==> src/rtl/ef_smsdac_msd_pkg.sv <==
// ef_smsdac_pkg: shared sizes, segment level codes and level decode for the MSD DAC
package ef_smsdac_pkg;
    localparam int NSEG  = 7;
    localparam int V_W   = 10;
    localparam int ACC_W = 4;
    typedef enum logic [1:0] {
        LVL_ZERO = 2'b00,
        LVL_POS  = 2'b01,
        LVL_NEG  = 2'b10,
        LVL_ILL  = 2'b11
    } lvl_code_e;
    // Illegal codes decode as level 0 so they contribute nothing downstream
    function automatic logic signed [1:0] lvl_decode(input logic [1:0] code);
        return (code == LVL_POS) ? 2'sb01 : (code == LVL_NEG) ? 2'sb11 : 2'sb00;
    endfunction
endpackage

==> src/rtl/ef_smsdac_msd_seg.sv <==
// ef_smsdac_msd_seg: one segment's decode, illegal detect and shaping monitor (EF_SMSDAC_MSD_MON_EN)
module ef_smsdac_msd_seg
    import ef_smsdac_pkg::*;
#(
    parameter int BOUND = 2
) (
    input  logic              clk,
    input  logic              rst,
    input  logic              clr,
    input  logic              i_vld,
    input  logic [1:0]        i_y,
    output logic signed [1:0] o_lvl,
    output logic              o_ill,
    output logic              o_ovf
);
    assign o_lvl = lvl_decode(i_y);
    assign o_ill = i_y == LVL_ILL;
`ifdef EF_SMSDAC_MSD_MON_EN
    localparam logic signed [ACC_W-1:0] P_BND = ACC_W'(BOUND);
    logic signed [ACC_W-1:0] r_acc;
    logic signed [ACC_W-1:0] w_acc;
    logic signed [ACC_W:0]   w_sum;
    logic                    w_over;
    logic                    r_pend;
    logic                    r_ovf;
    // Saturating integrator step; disagreeing top bits of the widened sum mean overflow
    always_comb begin
        w_sum  = (ACC_W+1)'(r_acc) + (ACC_W+1)'(o_lvl);
        w_acc  = (w_sum[ACC_W] != w_sum[ACC_W-1]) ? {w_sum[ACC_W], {(ACC_W-1){~w_sum[ACC_W]}}} : w_sum[ACC_W-1:0];
        w_over = (w_acc > P_BND) || (w_acc < -P_BND);
    end
    // Integrate at stage 1, publish the sticky violation one edge later alongside v_valid
    always_ff @(posedge clk or posedge rst) begin
        if (rst) begin
            r_acc  <= '0;
            r_pend <= 1'b0;
            r_ovf  <= 1'b0;
        end else if (clr) begin
            r_acc  <= '0;
            r_pend <= 1'b0;
            r_ovf  <= 1'b0;
        end else begin
            if (i_vld) r_acc <= w_acc;
            r_pend <= i_vld & w_over;
            r_ovf  <= r_ovf | r_pend;
        end
    end
    assign o_ovf = r_ovf;
`else
    logic w_unused;
    assign w_unused = ^{clk, rst, clr, i_vld, BOUND != 0};
    assign o_ovf    = 1'b0;
`endif
endmodule

==> src/rtl/ef_smsdac_msd.sv <==
// ef_smsdac_msd: 2-stage MSD segment reconstruction with illegal-code stats; monitor via EF_SMSDAC_MSD_MON_EN
module ef_smsdac_msd
    import ef_smsdac_pkg::*;
#(
    parameter int BOUND = 2,
    parameter int CNT_W = 8
) (
    input  logic                  clk,
    input  logic                  rst,
    input  logic                  in_valid,
    input  logic [1:0]            y0,
    input  logic [1:0]            y1,
    input  logic [1:0]            y2,
    input  logic [1:0]            y3,
    input  logic [1:0]            y4,
    input  logic [1:0]            y5,
    input  logic [1:0]            y6,
    input  logic                  y_c,
    input  logic                  clr,
    output logic signed [V_W-1:0] v,
    output logic                  v_valid,
    output logic                  ill_flag,
    output logic [CNT_W-1:0]      ill_cnt,
    output logic [NSEG-1:0]       seg_ovf
);
    logic [1:0]            w_y   [NSEG];
    logic signed [1:0]     w_lvl [NSEG];
    logic signed [1:0]     r_lvl [NSEG];
    logic [NSEG-1:0]       w_ill;
    logic                  r_yc;
    logic                  r_vld1;
    logic                  r_vld2;
    logic                  r_flag;
    logic signed [V_W-1:0] r_v;
    logic signed [V_W-1:0] w_sum;
    logic [CNT_W-1:0]      r_cnt;
    logic [2:0]            w_nill;
    logic [CNT_W:0]        w_cnt;
    assign w_y = '{y0, y1, y2, y3, y4, y5, y6};
    for (genvar k = 0; k < NSEG; k++) begin : g_seg
        ef_smsdac_msd_seg #(.BOUND(BOUND)) u_seg (
            .clk   (clk),
            .rst   (rst),
            .clr   (clr),
            .i_vld (in_valid),
            .i_y   (w_y[k]),
            .o_lvl (w_lvl[k]),
            .o_ill (w_ill[k]),
            .o_ovf (seg_ovf[k])
        );
    end
    // Weighted sum of the registered levels, each sign-extended before shifting
    always_comb begin
        w_sum = {2'b00, r_yc, 7'b0};
        for (int k = 0; k < NSEG; k++) w_sum = w_sum + ({{(V_W-2){r_lvl[k][1]}}, r_lvl[k]} << k);
    end
    // Illegal segments in the incoming sample, added with one spare bit to catch saturation
    always_comb begin
        w_nill = '0;
        for (int k = 0; k < NSEG; k++) w_nill = w_nill + 3'(w_ill[k]);
        w_cnt = {1'b0, r_cnt} + (CNT_W+1)'(w_nill);
    end
    // Stage 1: capture decoded levels and carry; clr never touches pipeline data
    always_ff @(posedge clk or posedge rst) begin
        if (rst) begin
            r_vld1 <= 1'b0;
            r_yc   <= 1'b0;
            r_lvl  <= '{default: '0};
        end else begin
            r_vld1 <= in_valid;
            if (in_valid) begin
                r_yc  <= y_c;
                r_lvl <= w_lvl;
            end
        end
    end
    // Illegal-code statistics; clr takes priority over a coincident sample
    always_ff @(posedge clk or posedge rst) begin
        if (rst) begin
            r_cnt  <= '0;
            r_flag <= 1'b0;
        end else if (clr) begin
            r_cnt  <= '0;
            r_flag <= 1'b0;
        end else if (in_valid) begin
            r_cnt  <= w_cnt[CNT_W] ? '1 : w_cnt[CNT_W-1:0];
            r_flag <= r_flag | (|w_ill);
        end
    end
    // Stage 2: register v, holding it between valid samples
    always_ff @(posedge clk or posedge rst) begin
        if (rst) begin
            r_vld2 <= 1'b0;
            r_v    <= '0;
        end else begin
            r_vld2 <= r_vld1;
            if (r_vld1) r_v <= w_sum;
        end
    end
    assign v        = r_v;
    assign v_valid  = r_vld2;
    assign ill_flag = r_flag;
    assign ill_cnt  = r_cnt;
endmodule

==> config.mk <==
export PLATFORM = ihp-sg13g2
export DESIGN_NAME = ef_smsdac_msd
export DESIGN_NICKNAME = d
export VERILOG_FILES = /design/src/rtl/ef_smsdac_msd_pkg.sv /design/src/rtl/ef_smsdac_msd_seg.sv /design/src/rtl/ef_smsdac_msd.sv
export SDC_FILE = /design/constraint.sdc
export NUM_CORES = 1
export LEC_CHECK = 0
export ABC_AREA = 1
export BUFFER_PORTS_ARGS = -buffer_cell sg13g2_buf_2
export CORE_MARGIN = 35
export CORE_UTILIZATION = 59
export CTS_CLUSTER_DIAMETER = 200
export DETAILED_ROUTE_END_ITERATION = 10
export PLACE_DENSITY = 0.92
export SLEW_MARGIN = 30
export SYNTH_ARGS = -nofsm -noshare
export SYNTH_HDL_FRONTEND = slang
export SYNTH_SLANG_ARGS = --single-unit
==> constraint.sdc <==
create_clock -name clk -period 4.12 [get_ports clk]
set_input_delay 0.206 -clock clk [delete_from_list [all_inputs] [get_ports clk]]
set_output_delay 0.206 -clock clk [all_outputs]
set_load 0.02 [all_outputs]
==> ihp-sg13g2_excerpts/config.mk <==
# Some lines of ihp-sg13g2/config.mk
# The design's config.mk overrides what is set with ?=.
export DONT_USE_CELLS += \
sg13g2_lgcp_1 \
sg13g2_sighold \
sg13g2_slgcp_1 \
sg13g2_dfrbp_2
export IO_PLACER_V ?= Metal2
export IO_PLACER_H ?= Metal3
export MIN_ROUTING_LAYER    ?= Metal2
export MAX_ROUTING_LAYER    ?= Metal5
==> ihp-sg13g2_excerpts/tech.lef <==
# Some lines of ihp-sg13g2/lef/sg13g2_tech.lef
LAYER Metal2
  TYPE ROUTING ;
  DIRECTION VERTICAL ;
  PITCH 0.48 ;
  WIDTH 0.20 ;
END Metal2
LAYER Metal3
  TYPE ROUTING ;
  DIRECTION HORIZONTAL ;
  PITCH 0.42 ;
  WIDTH 0.20 ;
END Metal3
LAYER Metal4
  TYPE ROUTING ;
  DIRECTION VERTICAL ;
  PITCH 0.48 ;
  WIDTH 0.20 ;
END Metal4
LAYER Metal5
  TYPE ROUTING ;
  DIRECTION HORIZONTAL ;
  PITCH 0.42 ;
  WIDTH 0.20 ;
END Metal5
# Some lines of ihp-sg13g2/lef/sg13g2_stdcell.lef
SITE CoreSite
  CLASS CORE ;
  SIZE 0.48 BY 3.78 ;
END CoreSite
==> ihp-sg13g2_excerpts/setRC.tcl <==
# Some lines of ihp-sg13g2/setRC.tcl
# kohm/um and pF/um, for estimates until the routed wires are extracted.
set_layer_rc -layer Metal2 -resistance 2.53519E-03 -capacitance 1.69121E-04
set_layer_rc -layer Metal3 -resistance 1.54329E-03 -capacitance 1.82832E-04
set_layer_rc -layer Metal4 -resistance 6.31424E-04 -capacitance 1.66454E-04
set_layer_rc -layer Metal5 -resistance 6.84051E-04 -capacitance 8.57431E-05
set_wire_rc -signal -resistance 2.07259E-03 -capacitance 1.73072E-04
set_wire_rc -clock -resistance 2.48603E-03 -capacitance 1.44812E-04
==> ihp-sg13g2_excerpts/cells.lib <==
/* Parts of the Liberty data used for synthesis and timing (excerpt, values as in the source). It
   holds, for a selection of cell families, the type with the most instances after synthesis of run
   1. It also covers part of the worst setup path after layout of run 1. Delay tables are given for
   some arcs of that path, cut to the rows and columns near its slews and loads. The other tables
   are samples, cut to their first index points. Everything else is left out. */
/* ihp-sg13g2/lib/sg13g2_stdcell_typ_1p20V_25C.lib */
library (sg13g2_stdcell_typ_1p20V_25C) {
  delay_model : table_lookup;
  capacitive_load_unit (1,pf);
  leakage_power_unit : "1pW";
  time_unit : "1ns";
  voltage_unit : "1V";
  nom_temperature : 25;
  nom_voltage : 1.2;
  operating_conditions (sg13g2_stdcell_typ_1p20V_25C) {
    process : 1;
    temperature : 25;
    voltage : 1.2;
  }
  power_lut_template (POWER_7x7ds1) {
    variable_1 : input_transition_time;
    variable_2 : total_output_net_capacitance;
  }
  lu_table_template (TIMING_DELAY_7x7ds1) {
    variable_1 : input_net_transition;
    variable_2 : total_output_net_capacitance;
  }
  power_lut_template (passive_POWER_7x1ds1) {
    variable_1 : input_transition_time;
  }
  cell (sg13g2_a21oi_2) {
    area : 14.5152;
    pin (Y) {
      direction : "output";
      function : "!((A1*A2)+B1)";
      max_capacitance : 0.6;
      timing () {
        related_pin : "A1";
        timing_sense : negative_unate;
        timing_type : combinational;
        cell_rise (TIMING_DELAY_7x7ds1) {
          index_1 ("0.0186, 0.0966");
          index_2 ("0.001, 0.0468");
          values ( \
            "0.0426892, 0.17852", \
            "0.0672979, 0.210893" \
          );
        }
      }
    }
    pin (A1) {
      direction : "input";
      capacitance : 0.00581304;
      rise_capacitance : 0.00575811;
      fall_capacitance : 0.00586796;
    }
    pin (A2) {
      direction : "input";
      capacitance : 0.00608028;
      rise_capacitance : 0.00617136;
      fall_capacitance : 0.0059892;
    }
    pin (B1) {
      direction : "input";
      capacitance : 0.00564011;
      rise_capacitance : 0.00578165;
      fall_capacitance : 0.00549856;
    }
  }
  cell (sg13g2_dfrbpq_1) {
    area : 48.9888;
    cell_leakage_power : 510.516;
    pin (Q) {
      direction : "output";
      function : "IQ";
      max_capacitance : 0.3;
      timing () {
        related_pin : "CLK";
        timing_sense : non_unate;
        timing_type : rising_edge;
        cell_rise (TIMING_DELAY_7x7ds1) {
          index_1 ("0.0186, 0.0966");
          index_2 ("0.001, 0.0234, 0.039");
          values ( \
            "0.156312, 0.221556, 0.264872", \
            "0.193883, 0.259702, 0.303134" \
          );
        }
      }
    }
    pin (CLK) {
      direction : "input";
      capacitance : 0.00276968;
      rise_capacitance : 0.00296935;
      fall_capacitance : 0.00253673;
      internal_power () {
        rise_power (passive_POWER_7x1ds1) {
          index_1 ("0.0186, 0.0966, 0.174");
          values ( \
            "0.0110468, 0.0106605, 0.0106869" \
          );
        }
      }
    }
    pin (D) {
      direction : "input";
      capacitance : 0.00141962;
      rise_capacitance : 0.00140953;
      fall_capacitance : 0.00142972;
    }
    pin (RESET_B) {
      direction : "input";
      capacitance : 0.00508666;
      rise_capacitance : 0.00509659;
      fall_capacitance : 0.00507838;
    }
    ff (IQ,IQN) {
      clear : "RESET_B'";
      clocked_on : "CLK";
      next_state : "D";
    }
  }
  cell (sg13g2_inv_1) {
    area : 5.4432;
    cell_leakage_power : 63.0032;
    pin (Y) {
      direction : "output";
      function : "!(A)";
      max_capacitance : 0.3;
    }
    pin (A) {
      direction : "input";
      capacitance : 0.00286745;
      rise_capacitance : 0.0029192;
      fall_capacitance : 0.00281571;
    }
  }
  cell (sg13g2_nand2_1) {
    area : 7.2576;
    cell_leakage_power : 81.2456;
    pin (Y) {
      direction : "output";
      function : "!(A*B)";
      max_capacitance : 0.3;
    }
    pin (A) {
      direction : "input";
      capacitance : 0.00288593;
      rise_capacitance : 0.00292764;
      fall_capacitance : 0.00284422;
    }
    pin (B) {
      direction : "input";
      capacitance : 0.00297812;
      rise_capacitance : 0.00309603;
      fall_capacitance : 0.0028602;
    }
  }
  cell (sg13g2_nand2_2) {
    area : 10.8864;
    pin (Y) {
      direction : "output";
      function : "!(A*B)";
      max_capacitance : 0.6;
      timing () {
        related_pin : "A";
        timing_sense : negative_unate;
        timing_type : combinational;
        cell_rise (TIMING_DELAY_7x7ds1) {
          index_1 ("0.0186, 0.0966");
          index_2 ("0.001, 0.0468");
          values ( \
            "0.0204448, 0.0866931", \
            "0.0389719, 0.129352" \
          );
        }
      }
    }
    pin (A) {
      direction : "input";
      capacitance : 0.00559162;
      rise_capacitance : 0.00568422;
      fall_capacitance : 0.00549903;
    }
    pin (B) {
      direction : "input";
      capacitance : 0.00571313;
      rise_capacitance : 0.00595231;
      fall_capacitance : 0.00547395;
    }
  }
  cell (sg13g2_nand2b_1) {
    area : 9.072;
    pin (Y) {
      direction : "output";
      function : "!(!A_N*B)";
      max_capacitance : 0.3;
      timing () {
        related_pin : "B";
        timing_sense : negative_unate;
        timing_type : combinational;
        cell_rise (TIMING_DELAY_7x7ds1) {
          index_1 ("0.0186, 0.0966");
          index_2 ("0.001, 0.0234");
          values ( \
            "0.0261567, 0.0904872", \
            "0.0523392, 0.133828" \
          );
        }
      }
    }
    pin (A_N) {
      direction : "input";
      capacitance : 0.00224218;
      rise_capacitance : 0.0022721;
      fall_capacitance : 0.00221226;
    }
    pin (B) {
      direction : "input";
      capacitance : 0.00302537;
      rise_capacitance : 0.00314371;
      fall_capacitance : 0.00290704;
    }
  }
  cell (sg13g2_nand3_1) {
    area : 9.072;
    pin (Y) {
      direction : "output";
      function : "!(A*B*C)";
      max_capacitance : 0.3;
      timing () {
        related_pin : "B";
        timing_sense : negative_unate;
        timing_type : combinational;
        cell_rise (TIMING_DELAY_7x7ds1) {
          index_1 ("0.0186, 0.0966, 0.174");
          index_2 ("0.001, 0.0234");
          values ( \
            "0.0295372, 0.0930953", \
            "0.057047, 0.136423", \
            "0.0721303, 0.171405" \
          );
        }
        cell_fall (TIMING_DELAY_7x7ds1) {
          index_1 ("0.0186, 0.0966, 0.174");
          index_2 ("0.001, 0.0234");
          values ( \
            "0.0533148, 0.188643", \
            "0.0793009, 0.223065", \
            "0.0964369, 0.254611" \
          );
        }
      }
    }
    pin (A) {
      direction : "input";
      capacitance : 0.00287977;
      rise_capacitance : 0.00291574;
      fall_capacitance : 0.0028438;
    }
    pin (B) {
      direction : "input";
      capacitance : 0.00300949;
      rise_capacitance : 0.00311491;
      fall_capacitance : 0.00290407;
    }
    pin (C) {
      direction : "input";
      capacitance : 0.00297917;
      rise_capacitance : 0.00310025;
      fall_capacitance : 0.00285809;
    }
  }
  cell (sg13g2_nor2b_2) {
    area : 12.7008;
    pin (Y) {
      direction : "output";
      function : "!(A+!B_N)";
      max_capacitance : 0.6;
      timing () {
        related_pin : "A";
        timing_sense : negative_unate;
        timing_type : combinational;
        cell_rise (TIMING_DELAY_7x7ds1) {
          index_1 ("0.0186, 0.0966, 0.174");
          index_2 ("0.001, 0.0468, 0.078");
          values ( \
            "0.0307219, 0.166918, 0.257092", \
            "0.0513053, 0.202243, 0.292557", \
            "0.0617032, 0.235822, 0.327424" \
          );
        }
      }
    }
    pin (A) {
      direction : "input";
      capacitance : 0.00567165;
      rise_capacitance : 0.00582798;
      fall_capacitance : 0.00551533;
    }
    pin (B_N) {
      direction : "input";
      capacitance : 0.00268047;
      rise_capacitance : 0.00272502;
      fall_capacitance : 0.00263592;
    }
  }
  cell (sg13g2_xnor2_1) {
    area : 14.5152;
    cell_leakage_power : 194.767;
    pin (Y) {
      direction : "output";
      function : "!(A^B)";
      max_capacitance : 0.3;
      internal_power () {
        related_pin : "B";
        rise_power (POWER_7x7ds1) {
          index_1 ("0.0186, 0.0966, 0.174");
          index_2 ("0.001, 0.0234");
          values ( \
            "0.00795466, 0.0079216", \
            "0.00761747, 0.00777512", \
            "0.00762305, 0.00778906" \
          );
        }
      }
    }
    pin (A) {
      direction : "input";
      capacitance : 0.00562179;
      rise_capacitance : 0.00565498;
      fall_capacitance : 0.0055886;
    }
    pin (B) {
      direction : "input";
      capacitance : 0.00508831;
      rise_capacitance : 0.00510961;
      fall_capacitance : 0.00506701;
    }
  }
}
Word-level counts from Yosys, hierarchy flattened
Index checks and enable logic that the tools add are counted.
{ "word_totals": {"inputBits": 19, "register_bits": 36, "out_inout_bits": 27, "word_cells": 70} }
{ "op_classes": {"muxes": 19, "n_reduce_logical": 2, "bitwise": 1, "add_sub_neg": 14, "n_eq_ne": 21} }
{ "ops": {"columns": ["operator", "count"], "rows": [
  ["10-bit adder", 6],
  ["2-bit == test (second input constant)", 14],
  ["2-bit 2-to-1 mux", 14],
  ["8-bit 2-to-1 mux", 3],
  ["2-bit by 1-bit == test with 1-bit output (second input constant)", 7],
  ["3-bit by 1-bit adder with 3-bit output", 4],
  ["9-bit by 2-bit adder with 10-bit output", 1],
  ["8-bit by 3-bit adder with 9-bit output", 1],
  ["7-bit OR reduction", 1],
  ["2-bit by 1-bit adder with 3-bit output", 1],
  ["1-bit by 1-bit adder with 2-bit output", 1],
  ["1-bit 2-to-1 mux", 2],
  ["2-bit nonzero test", 1],
  ["1-bit OR", 1]
]} }

Logic depth before layout (Yosys ltp)
Gate-level depths: netlist of run 1.
{ "depth": {"word_depth": 11, "depth_mapped": 22, "ltp_nobuf": 22} }

Cells and area by module
Synthesis of run 1 repeated with hierarchy kept, for this count alone.
{ "hier_totals": {"cells_unflattened": 390, "hier_area_um2": 4898.8} }
{ "by_module_without_submodules": {"columns": ["module", "n_inst", "cells_per_inst", "seq_area_each_um2", "area_per_inst_um2"], "rows": [
  ["ef_smsdac_msd", 1, 348, 1714.6, 4543.2],
  ["ef_smsdac_msd_seg", 7, 6, 0.0, 50.8]
]} }

Least setup slack after synthesis of run 1
OpenSTA, ideal clock, no wires.
{ "synth_timing": {"kind": "reg2reg", "start": "reg r_cnt[0] (netlist: ill_cnt[0])", "end": "reg r_cnt[0] (netlist: ill_cnt[0])", "period_less_slack_ns": 1.835, "setup_ns": 0.118, "path_slack_ns": 2.285, "path_buffers": 0, "path_stages_with_launch": 19, "required_ns": 4.002, "arrival_time_ns": 1.716, "cell_sequence": "dfrbpq_1 nand3_1 nand2_1 nand2_1 nand3_1 nand3_1 and2_1 xnor2_1 xnor2_1 nand2_2 nand2_2 nand2_2 nand2_2 nand2_2 a21oi_2 nand4_1 nand2_1 nand2_1 nand2_1"} }
{ "synth_via": {"elab_chain_cells": 4} }
{ "synth_lines": {"columns": ["item", "line_no", "source"], "rows": [
  ["from (decl)", "ef_smsdac_msd.sv:36", "logic [CNT_W-1:0] r_cnt;"],
  ["from (signal assigned)", "ef_smsdac_msd.sv:86", "r_cnt <= w_cnt[CNT_W] ? '1 : w_cnt[CNT_W-1:0];"],
  ["8-bit by 3-bit adder with 9-bit output", "ef_smsdac_msd.sv:61", "w_cnt = {1'b0, r_cnt} + (CNT_W+1)'(w_nill);"],
  ["8-bit 2-to-1 mux", "ef_smsdac_msd.sv:86", null],
  ["8-bit 2-to-1 mux", "ef_smsdac_msd.sv:85", "end else if (in_valid) begin"],
  ["8-bit 2-to-1 mux", "ef_smsdac_msd.sv:82", "end else if (clr) begin"]
]} }
Every way passes these cells. The select of a mux whose other input is x is not followed.
A chain may end at the register's enable or synchronous reset.

Worst setup path in the final report of run 1
{ "layout_timing": {"start": "reg r_cnt[0] (netlist: ill_cnt[0])", "end": "reg r_cnt[2] (netlist: ill_cnt[2])"} }
The elaborated chain is that of the path after synthesis.

Cells and area after synthesis of run 1, for the excerpt's cell types
{ "synth_cells_by_type": {"columns": ["cell", "count", "area_um2"], "rows": [
  ["nand2_1", 70, 508.0],
  ["xnor2_1", 41, 595.1],
  ["inv_1", 37, 201.4],
  ["dfrbpq_1", 35, 1714.6],
  ["nand2b_1", 19, 172.4],
  ["nand3_1", 19, 172.4],
  ["nand2_2", 7, 76.2],
  ["a21oi_2", 2, 29.0],
  ["nor2b_2", 1, 12.7],
  ["other types (15)", 137, 1284.3],
  ["total", 368, 4766.2]
]} }

Slew, load and delay along the final worst setup path of run 1
Loads are pin plus wire capacitance. Wire resistance can move a delay away from a plain table lookup.
{ "layout_path_start": {"kind": "reg2reg", "launch_clk_at_ns": 0.2231} }
{ "layout_arcs": {"columns": ["cell", "arc", "edges", "wire_delay_in_ns", "in_slew_ns", "fanout", "load_pF", "cell_delay_ns", "out_arrival_ns"], "rows": [
  ["dfrbpq_1", "CLK to Q", "rise to rise", 0.0000, 0.0452, 4, 0.0215, 0.2288, 0.4519],
  ["nand3_1", "A to Y", "rise to fall", 0.0005, 0.0945, 4, 0.0148, 0.1596, 0.6119],
  ["nand3_1", "B to Y", "fall to rise", 0.0001, 0.1476, 3, 0.0130, 0.1165, 0.7286],
  ["nand3_1", "B to Y", "rise to fall", 0.0001, 0.0889, 3, 0.0119, 0.1462, 0.8749],
  ["nand3_1", "A to Y", "fall to rise", 0.0000, 0.1218, 3, 0.0124, 0.0989, 0.9738],
  ["nand2_1", "A to Y", "rise to fall", 0.0001, 0.0789, 2, 0.0083, 0.0829, 1.0569],
  ["nand2b_1", "B to Y", "fall to rise", 0.0000, 0.0659, 2, 0.0080, 0.0655, 1.1224],
  ["nand2_1", "A to Y", "rise to fall", 0.0001, 0.0533, 1, 0.0037, 0.0527, 1.1752],
  ["nand2_1", "A to Y", "fall to rise", 0.0000, 0.0388, 1, 0.0039, 0.0371, 1.2123],
  ["nand2_1", "A to Y", "rise to fall", 0.0000, 0.0354, 2, 0.0119, 0.0828, 1.2952],
  ["nor2b_2", "A to Y", "fall to rise", 0.0001, 0.0795, 2, 0.0144, 0.0901, 1.3854],
  ["nand2_2", "B to Y", "rise to fall", 0.0001, 0.0830, 1, 0.0086, 0.0716, 1.4571],
  ["nand2_2", "A to Y", "fall to rise", 0.0001, 0.0559, 2, 0.0152, 0.0533, 1.5106],
  ["nand2_2", "A to Y", "rise to fall", 0.0002, 0.0513, 1, 0.0094, 0.0564, 1.5672],
  ["nand2_2", "A to Y", "fall to rise", 0.0001, 0.0530, 2, 0.0122, 0.0473, 1.6146],
  ["nand2_2", "A to Y", "rise to fall", 0.0001, 0.0446, 2, 0.0106, 0.0572, 1.6719],
  ["a21oi_2", "A1 to Y", "fall to rise", 0.0001, 0.0528, 3, 0.0170, 0.1022, 1.7742],
  ["nand4_1", "A to Y", "rise to fall", 0.0001, 0.1020, 6, 0.0258, 0.2906, 2.0650],
  ["nand2_1", "A to Y", "fall to rise", 0.0002, 0.3055, 1, 0.0058, 0.0956, 2.1608],
  ["nand2_1", "A to Y", "rise to fall", 0.0000, 0.0798, 1, 0.0035, 0.0601, 2.2210],
  ["nand2_1", "A to Y", "fall to rise", 0.0000, 0.0477, 1, 0.0034, 0.0381, 2.2592]
]} }
{ "layout_capture": {"arrival_time_ns": 2.2592, "required_ns": 4.2257, "path_slack_ns": 1.9665} }

==> results of run 1 <==
[flip-flops by register name, indices dropped and copies added, names as in the netlist]
| name | count |
|---|---|
| v | 9 |
| r_vld1 | 1 |
| r_lvl | 14 |
| r_yc | 1 |
| ill_cnt | 8 |
| v_valid | 1 |
| ill_flag | 1 |
[logic make-up (layout without fill, tap and decap cells)]
| kind of cell | count (synthesis) | in the layout |
|---|---|---|
| other | 1 | 7 |
| AO/OA/AOI/OAI | 55 | 55 |
| XOR/XNOR | 57 | 57 |
| AND/OR/NAND/NOR | 167 | 167 |
| buffers and inverters | 53 | 101 |
| flip-flops | 35 | 35 |
[report_power, final]
part	internal, mW	total (mW)	switching, mW
sequential	0.525	0.550	0.0246
combinational	0.265	0.574	0.308
clock	0.0837	0.168	0.0842
[through the flow]
stage	area, µm²	worst slack [ns]
finish	5260	1.97
global route	5260	1.73
CTS	5260	2.02
detailed placement	5110	1.97
global placement	5110	2.12
floorplan	4810	2.29
[layout make-up]
| type | count | area, µm² |
|---|---|---|
| Clock inverter | 5 | 27.2 |
| Sequential cell | 35 | 1710 |
| Multi-Input combinational cell | 279 | 2710 |
| Fill cell | 407 | 2540 |
| Clock buffer | 9 | 131 |
| Inverter | 38 | 209 |
| Tie cell | 7 | 50.8 |
| Timing Repair Buffer | 49 | 425 |
[layout by cell type, fill, tap and decap left out, types with 5 or more instances in the layout]
cell type / n
nand2b_1: 19
buf_1: 11
tielo: 7
nor2_1: 29
inv_1: 42
nor2b_1: 9
xor2_1: 16
and2_1: 5
a21oi_1: 35
nand2_2: 7
nor3_1: 5
buf_4: 9
dfrbpq_1: 35
a22oi_1: 7
nand2_1: 70
buf_2: 38
nand3_1: 19
xnor2_1: 41
o21ai_1: 11
[critical path: cells and delay by family, from the launching register on]
family / cells / cell delay [ns]
and+or+nand+nor: 19 / 1.72
DFF: 1 / 0.23
AOI/OAI and AO/OA: 1 / 0.10
[worst paths after layout]
path,from,end,slack [ns],cells past startpoint
min in group asynchronous,rst,r_lvl[12],0.25,2
worst max register to register,ill_cnt[0],ill_cnt[2],1.97,20
worst min register to register,v[4],v[4],0.30,2
worst min-delay path,in_valid,r_vld1,0.13,1
worst max-delay path,ill_cnt[0],ill_cnt[2],1.97,20
max in group asynchronous,rst,ill_cnt[2],3.35,4
[layer usage]
| layer | up-vias | wire length, µm | global-route usage |
|---|---|---|---|
| Metal5 | - | 0 | 0 |
| Metal4 | 0 | 158 | 0 |
| Metal3 | 36 | 3850 | 0.0743 |
| Metal2 | 1025 | 4890 | 0.116 |
| Metal1 | 1282 | - | - |
==> results.md, run 1 <==
* Static leakage power at 184 nW
* Cell Area, Synth at 4770 µm²
* Initial DRC Count at roughly 110
* Clock transition at the registers of the reported paths at ~0.05 ns
* Initial Util at 0.611
* First-pass GRT wire length at 13,800 µm
* Worst path cell trace: nand3_1 -> nand3_1 -> nand3_1 -> nand3_1 -> nand2_1 -> nand2b_1 -> nand2_1 -> nand2_1 -> nand2_1 -> nor2b_2 -> nand2_2 -> nand2_2 -> nand2_2 -> nand2_2 -> nand2_2 -> a21oi_2 -> nand4_1 -> nand2_1 -> nand2_1 -> nand2_1
* Total Routing Usage GR at 0.0466
* Most frequent cells after synthesis: 70 x nand2_1, 41 x xnor2_1, 37 x inv_1, 35 x a21oi_1, 35 x dfrbpq_1
* Final Setup Violations at 0
* RSZ-0062 raised after global routing: false
* Worst Setup Start Kind: flip-flop
* Worst-Skew Late Latency at roughly 0.22 ns
* Number of setup buffers added after CTS at 0
* Share of cells above drive strength 1 at 0.140
* Seq/Total Area, Yosys at 0.360
* Predominant post-synthesis flop cell: dfrbpq_1
* Mean number of vias per cell at approximately 5.6
* Max Clock Skew at 0.00855 ns
* Post-Place Cells at 408
* CTS buffer count at 9
* Synth cell types at 24
* Fin cells at 422
* Area grow syn2layout at 10.4%
* Min Tclk post-route at 2.15 ns
* Final core occ at 0.674
* N_diodes at 0
* Rel. slew slack at 0.878
* Worst-Margin Slew at 0.305 ns
* Crit path required time at 4.23 ns
* Largest family of logic cells by synthesized area: simple AND/OR/NAND/NOR gates
* Post-synthesis mux area share at 0
* Ports at 46
* Port Buffer Count at 38
* Number of antenna violations at the first check in global routing at 0
* H-tree levels at 3
* Top-area cell type share of the netlist area at 0.360
* PD cells at 245 nW/µm²
* Post-CTS Hold Buffers at 0
* Crit path DAT at 2.26 ns
* Max-fanout violation count at 0
* Core area at 7800 µm²
* Pins Over Slew Limit at 0
* Cells after synthesis at 368
* Largest cells by area after synthesis: dfrbpq_1 36%, xnor2_1 12%, nand2_1 11%
* DRT Pass-1 Iters at 4
* Max incr delay on CP at between 0.2 and 0.3 ns
* Fmax at roughly 460 MHz
* Setup crit end kind: flip-flop
* Vias in the first global route at 2,280
* Simple-Gate Fraction of Synth Area at 0.285
* XOR/XNOR share of the synthesized area at 0.174
* Count leader, synth: nand2_1
* Post-cts sizing count at 0
* Yosys reg bits at 35
* Pwr Total at 1.29 mW
* DP HPWL at 7140 µm
* Area of the die at 25,600 µm²
* Root Buffer: buf_4
* Min-delay worst type: input pin to flip-flop
* Largest net degree at the start of global routing at 9
* Hold Vio Cnt, Final at 0
* Compound-cell area share of the yosys netlist at 0.110
* MaxCap Viol Count at 0
* Routed Antenna Nets at 0
* CTS sink cnt at 35
* Setup TNS at 0 ns
* Part of the cycle the worst path needs at 0.523
* Residual DRC at 0
* Status: finished clean
* Syn avg cell area at roughly 13 µm²
* Syn. warnings at 1
* Vias at 2,343
* Cell mode on critical path: nand2_1
* Worst vdd ir at 3460 µV
* Die Height at 160 µm
* CTS tree: done
* # nets final at 438
* Chip width at ~160 µm
* Critical path class: flip-flop to flip-flop
* Routed len/inst at 21.1 µm
* Detailed Route WL at 8900 µm
* GRT Residual Overflow at 0
* GPL Wtd Cong at between 0.5 and 0.6
* Tapcells at 0
* Synth area leader: dfrbpq_1
* Row count at 23
* Worst hold margin at 0.125 ns
* Crit-path max FO at 6
* Slowest stage cell, crit path: nand4_1
* CTS Buffer Depth at 2
Power figures use the tool's default switching activity.
==> run 2: changes to the inputs <==
Settings changed: CORE_UTILIZATION 59 to 58, PLACE_DENSITY 0.92 to 0.91.
Clock period 4.12 ns to 2 ns, I/O delays scaled along.
==> run 2 against run 1 <==
  * The run now ends with negative setup slack unresolved
  * Cell area grew 6.2%
  * Global-route usage shrank 0.20 points
  * Routed wire length grew 2.3%
  * Clock skew grew 0.0031 ns
  * Clock-buffer cell count is the same
  * Critical endpoint is now v[8]
  * Sequential power grew 110%
==> results.md, run 2 (synthesized netlist as in run 1, its figures left out) <==
* Crit path buf inv count at 1
* Die Height at 161 µm
* Area of the die at 25,800 µm²
* Fmax at 493 MHz
* Max incr delay on CP at ~0.21 ns
* Cell mode on critical path: nand2_1
* CTS Buffer Depth at 2
* Vias at roughly 2.4k
* Area grow syn2layout at 17.3%
* Port Buffer Count at 38
* GPL Wtd Cong at 0.490
* Setup crit end kind: flip-flop
* Most common cell after layout, fill and taps aside: nand2_1
* Delay-heaviest family, CP: XOR/XNOR gates
* Critical path class: flip-flop to flip-flop
* Pins Over Slew Limit at 0
* DRT Pass-1 Iters at 4
* Fin cells at 452
* Clock transition at the registers of the reported paths at about 0.040 ns
* Worst Setup Start Kind: flip-flop
* Initial DRC Count at 115
* GRT Residual Overflow at 0
* Min Tclk post-route at 2.03 ns
* Mean number of vias per cell at around 5.4
* Most frequent cells in the layout: 51 x nand2_1, 41 x inv_1, 41 x xnor2_1
* Core area at just under 8000 µm²
* Tapcells at 0
* Worst hold margin at 0.0253 ns
* Failing checks: negative setup slack
* Final Setup Violations at 1
* Crit path DAT at 2.14 ns
* Slowest stage cell, crit path: dfrbpq_1
* Largest net degree at the start of global routing at 9
* Max Clock Skew at 0.0117 ns
* Routed len/inst at 20.2 µm
* Final core occ at 0.713
* PD cells at between 500 and 600 nW/µm²
* Setup TNS at -0.0290 ns
* Detailed Route WL at slightly above 9000 µm
* Root Buffer: buf_4
* Worst vdd ir at 4790 µV
* Chip width at between 150 and 200 µm
* CTS tree: done
* Number of antenna violations at the first check in global routing at 0
* CTS sink cnt at 35
* H-tree levels at 3
* Min-delay worst type: input pin to flip-flop
* MaxCap Viol Count at 0
* Residual DRC at 0
* # nets final at ~470
* Part of the cycle the worst path needs at 1.01
* Routed Antenna Nets at 0
* Row count at 23
* Worst path cell trace: xor2_1 -> buf_1 -> xnor2_1 -> xor2_1 -> a21oi_2 -> xnor2_1 -> nand2b_1 -> nand2_1 -> xor2_1 -> xnor2_1 -> nor2_1 -> nor2_1 -> nand2b_1 -> nand2_1 -> nand2_1 -> nand2_1 -> nand2_1
* Worst-Skew Late Latency at 0.23 ns
* RSZ-0062 raised after global routing: true
* Rel. slew slack at 0.894
* Most flops, register: r_lvl
* Hold Vio Cnt, Final at 0
* Status: finished with violations
* Max-fanout violation count at 0
* Crit-path max FO at 3
* CTS buffer count at 9
* Vias in the first global route at about 2.3k
* Share of cells above drive strength 1 at 0.192
* Worst-Margin Slew at approximately 0.26 ns
* Pwr Total at 2.80 mW
* Post-Place Cells at 414
* Ports at 46
* Total Routing Usage GR at 0.0446
* Crit path required time at roughly 2.1 ns
* Static leakage power at 172 nW
* Setup ws final at -0.0290 ns
* DP HPWL at 7080 µm
* Initial Util at 0.608
* First-pass GRT wire length at roughly 13,000 µm
* Number of flip-flops in the largest register at 14
* N_diodes at 0
-- run 2: area by class of cell --
type	count	area, µm²
clock buffers	9	131
clock inverters	5	27.2
fillers	382	2260
inverters	38	210
multi-input cells	279	2790
flip-flops and latches	35	1720
tie cells	7	50.8
repair buffers	79	660
-- run 2: power breakdown --
| part | internal, mW | switching (mW) | total [mW] |
|---|---|---|---|
| clock | 0.172 | 0.170 | 0.342 |
| combinational | 0.626 | 0.701 | 1.33 |
| sequential | 1.08 | 0.0456 | 1.13 |
-- run 2: routing by layer --
metal   vias up  wire length (µm)  global-route usage
Metal1     1346                 -                   -
Metal2     1050              5060               0.112
Metal5        -                 0                   0
Metal3       45              3750              0.0710
Metal4        0               306                   0
-- run 2: stage by stage --
| stage | setup WS, ns | instance area, µm² |
|---|---|---|
| finish | -0.0290 | 5590 |
| detailed placement | -0.00310 | 5150 |
| CTS | 0.00163 | 5350 |
| global placement | 0.107 | 5150 |
| global route | -0.231 | 5590 |
| floorplan | 0.165 | 4810 |
-- run 2: worst paths after layout --
| check | to | slack [ns] | depth (start not counted) | from |
|---|---|---|---|---|
| max | v[8] | -0.03 | 17 | r_lvl[7] |
| min | ill_cnt[7] | 0.03 | 2 | clr |
| max reg2reg | v[8] | -0.03 | 17 | r_lvl[7] |
| min reg2reg | ill_flag | 0.29 | 2 | ill_flag |
| max in group asynchronous | r_lvl[6] | 1.31 | 4 | rst |
| min in group asynchronous | v[1] | 0.17 | 2 | rst |
-- run 2: repair_timing --
item                                   CTS  global route
setup buffers                            3            20
hold buffers                             1             0
gates resized for setup                  1            28
pin swaps                                6            23
setup endpoints to repair                2            10
endpoints found under the hold margin    1             0
==> run 3: changes to the inputs <==
Settings changed: RECOVER_POWER set to 25.
==> run 3 against run 2 <==
  * The flow still finishes with violations (negative setup slack)
  * Die area did not move
  * Sequential power is essentially flat
  * Combinational power hardly changed
  * Highest routed layer unchanged
==> results.md, run 3 (synthesized netlist as in run 1, its figures left out) <==
* Status: finished with violations
* Failing checks: negative setup slack
* Largest net degree at the start of global routing at 9
* Max Clock Skew at ~0.012 ns
* R2r endpoint: v[8]
* Setup crit end kind: flip-flop
* Final core occ at 0.712
* First-pass GRT wire length at around 13,000 µm
* R2R depth at 17
* Hold Vio Cnt, Final at 0
* Core area at 7850 µm²
* Rel. slew slack at 0.894
* Hold depth at 2
* Number of antenna violations at the first check in global routing at 0
* Row count at 23
* Ports at 46
* H-tree levels at 3
* # nets final at 468
* Clock transition at the registers of the reported paths at roughly 0.04 ns
* Crit path required time at ~2.1 ns
* Critical path class: flip-flop to flip-flop
* Tapcells at 0
* Max-fanout violation count at 0
* Pwr Total at 2.80 mW
* Worst min-delay path startpoint: clr
* Part of the cycle the worst path needs at 1.02
* Setup ws final at -0.0300 ns
* Final Setup Violations at 1
* Fin cells at 452
* Worst Setup Start Kind: flip-flop
* Metal3 wire len at 3740 µm
* Share of cells above drive strength 1 at 0.190
* DRT Pass-1 Iters at 4
* DP HPWL at 7080 µm
* WHS Endpoint: ill_cnt[7]
* Detailed Route WL at 9110 µm
* Metal3 Use GR at 0.0710
* CTS sink cnt at 35
* Most flops, register: r_lvl
* Post-Place Cells at between 400 and 500
* Vias at 2,440
* Area of the die at ~26,000 µm²
* Worst vdd ir at 4790 µV
* GR peak layer: Metal2
* MaxCap Viol Count at 0
* Worst-Margin Slew at 0.266 ns
* Most frequent cells in the layout: 51 x nand2_1, 41 x inv_1, 41 x xnor2_1
* Initial Util at 0.608
* Crit-path max FO at 3
* GPL Wtd Cong at approximately 0.49
* CTS buffer count at 9
* Routed Antenna Nets at 0
* Mean number of vias per cell at 5.40
* Root Buffer: buf_4
* FF-to-FF setup slack at -0.03 ns
* Fmax at 493 MHz
* Die Height at roughly 160 µm
* Reg2reg start: r_lvl[7]
* GRT Residual Overflow at 0
* RSZ-0062 raised after global routing: true
* CTS tree: done
* PD cells at 501 nW/µm²
* Number of flip-flops in the largest register at 14
* Pins Over Slew Limit at 0
* Metal2 Usage GRT at 0.112
* Routed len/inst at about 20 µm
* Static leakage power at 172 nW
* Total Routing Usage GR at 0.0446
* Vias in the first global route at 2,255
* Initial DRC Count at 108
* CTS Buffer Depth at 2
* Metal4 WL post-DR at roughly 240 µm
* Crit path DAT at roughly 2.1 ns
* Metal4 Usage GRT at 0
* Port Buffer Count at 38
* Residual DRC at 0
* Wire length on Metal2 at 5130 µm
* N_diodes at 0
* Most common cell after layout, fill and taps aside: nand2_1
* Min-delay worst type: input pin to flip-flop
* Min Tclk post-route at between 2 and 2.5 ns
* Cell area after layout at 5590 µm²
* Area grow syn2layout at 17.2%
* Chip width at 161 µm
* Worst-Skew Late Latency at 0.23 ns
* Post-DP Area at just over 5000 µm²
## run 3: cell count changes in the layout (fill, tap and decap cells not counted)
cell / previous run / this run
buf_1: 38 / 39
buf_2: 39 / 38
## run 3: timing repair
item                                    CTS  global route
gates resized for setup                   1            28
endpoints found under the setup margin    2            10
hold buffers                              1             0
endpoints found under the hold margin     1             0
pin swaps                                 6            23
setup buffers                             3            20
## run 3: area by class of cell
cell class | count | area, µm²
repair buffers | 79 | 659
fillers | 382 | 2260
inverters | 38 | 210
clock buffers | 9 | 131
tie cells | 7 | 50.8
multi-input cells | 279 | 2790
flip-flops and latches | 35 | 1720
clock inverters | 5 | 27.2
## run 3: stage by stage
step                      setup WS [ns]  TNS (ns)  hold WS [ns]
final                           -0.0300   -0.0300        0.0275
after global routing             -0.231     -1.74       0.00791
after CTS                       0.00163         0        0.0125
after detailed placement       -0.00310  -0.00310         0.251
after global placement            0.107         0         0.252
after floorplan                   0.165         0         0.132
## run 3: how the worst max path moves through the flow
| stage | startpoint | end | slack [ns] | cells past startpoint |
|---|---|---|---|---|
| after floorplan | ill_cnt[0] | ill_cnt[0] | 0.17 | 18 |
| after global placement | ill_cnt[0] | ill_cnt[3] | 0.11 | 19 |
| after detailed placement | r_lvl[5] | v[8] | -0.003 | 17 |
| after CTS | ill_cnt[0] | ill_cnt[3] | 0.002 | 19 |
| after global routing | ill_cnt[0] | ill_cnt[0] | -0.23 | 18 |
| final | r_lvl[7] | v[8] | -0.03 | 17 |
## run 3: power breakdown
group          internal, mW  switching, mW  total [mW]
Clock                 0.172          0.170       0.342
Sequential             1.08         0.0456        1.13
Combinational         0.626          0.701        1.33
## run 3: critical path, cell delays in order, from the launching register on
cell and delay (ns):
dfrbpq_1 0.21, xor2_1 0.17, buf_1 0.12, xnor2_1 0.14, xor2_1 0.21, a21oi_2 0.10, xnor2_1 0.12, nand2b_1 0.08
nand2_1 0.06, xor2_1 0.14, xnor2_1 0.14, nor2_1 0.05, nor2_1 0.11, nand2b_1 0.10, nand2_1 0.05, nand2_1 0.04
nand2_1 0.05, nand2_1 0.04
## run 3: layer usage
| layer | up-vias | part of all wire |
|---|---|---|
| Metal1 | 1346 | - |
| Metal2 | 1052 | 0.56 |
| Metal3 | 42 | 0.41 |
| Metal4 | 0 | 0.026 |
| Metal5 | - | 0 |
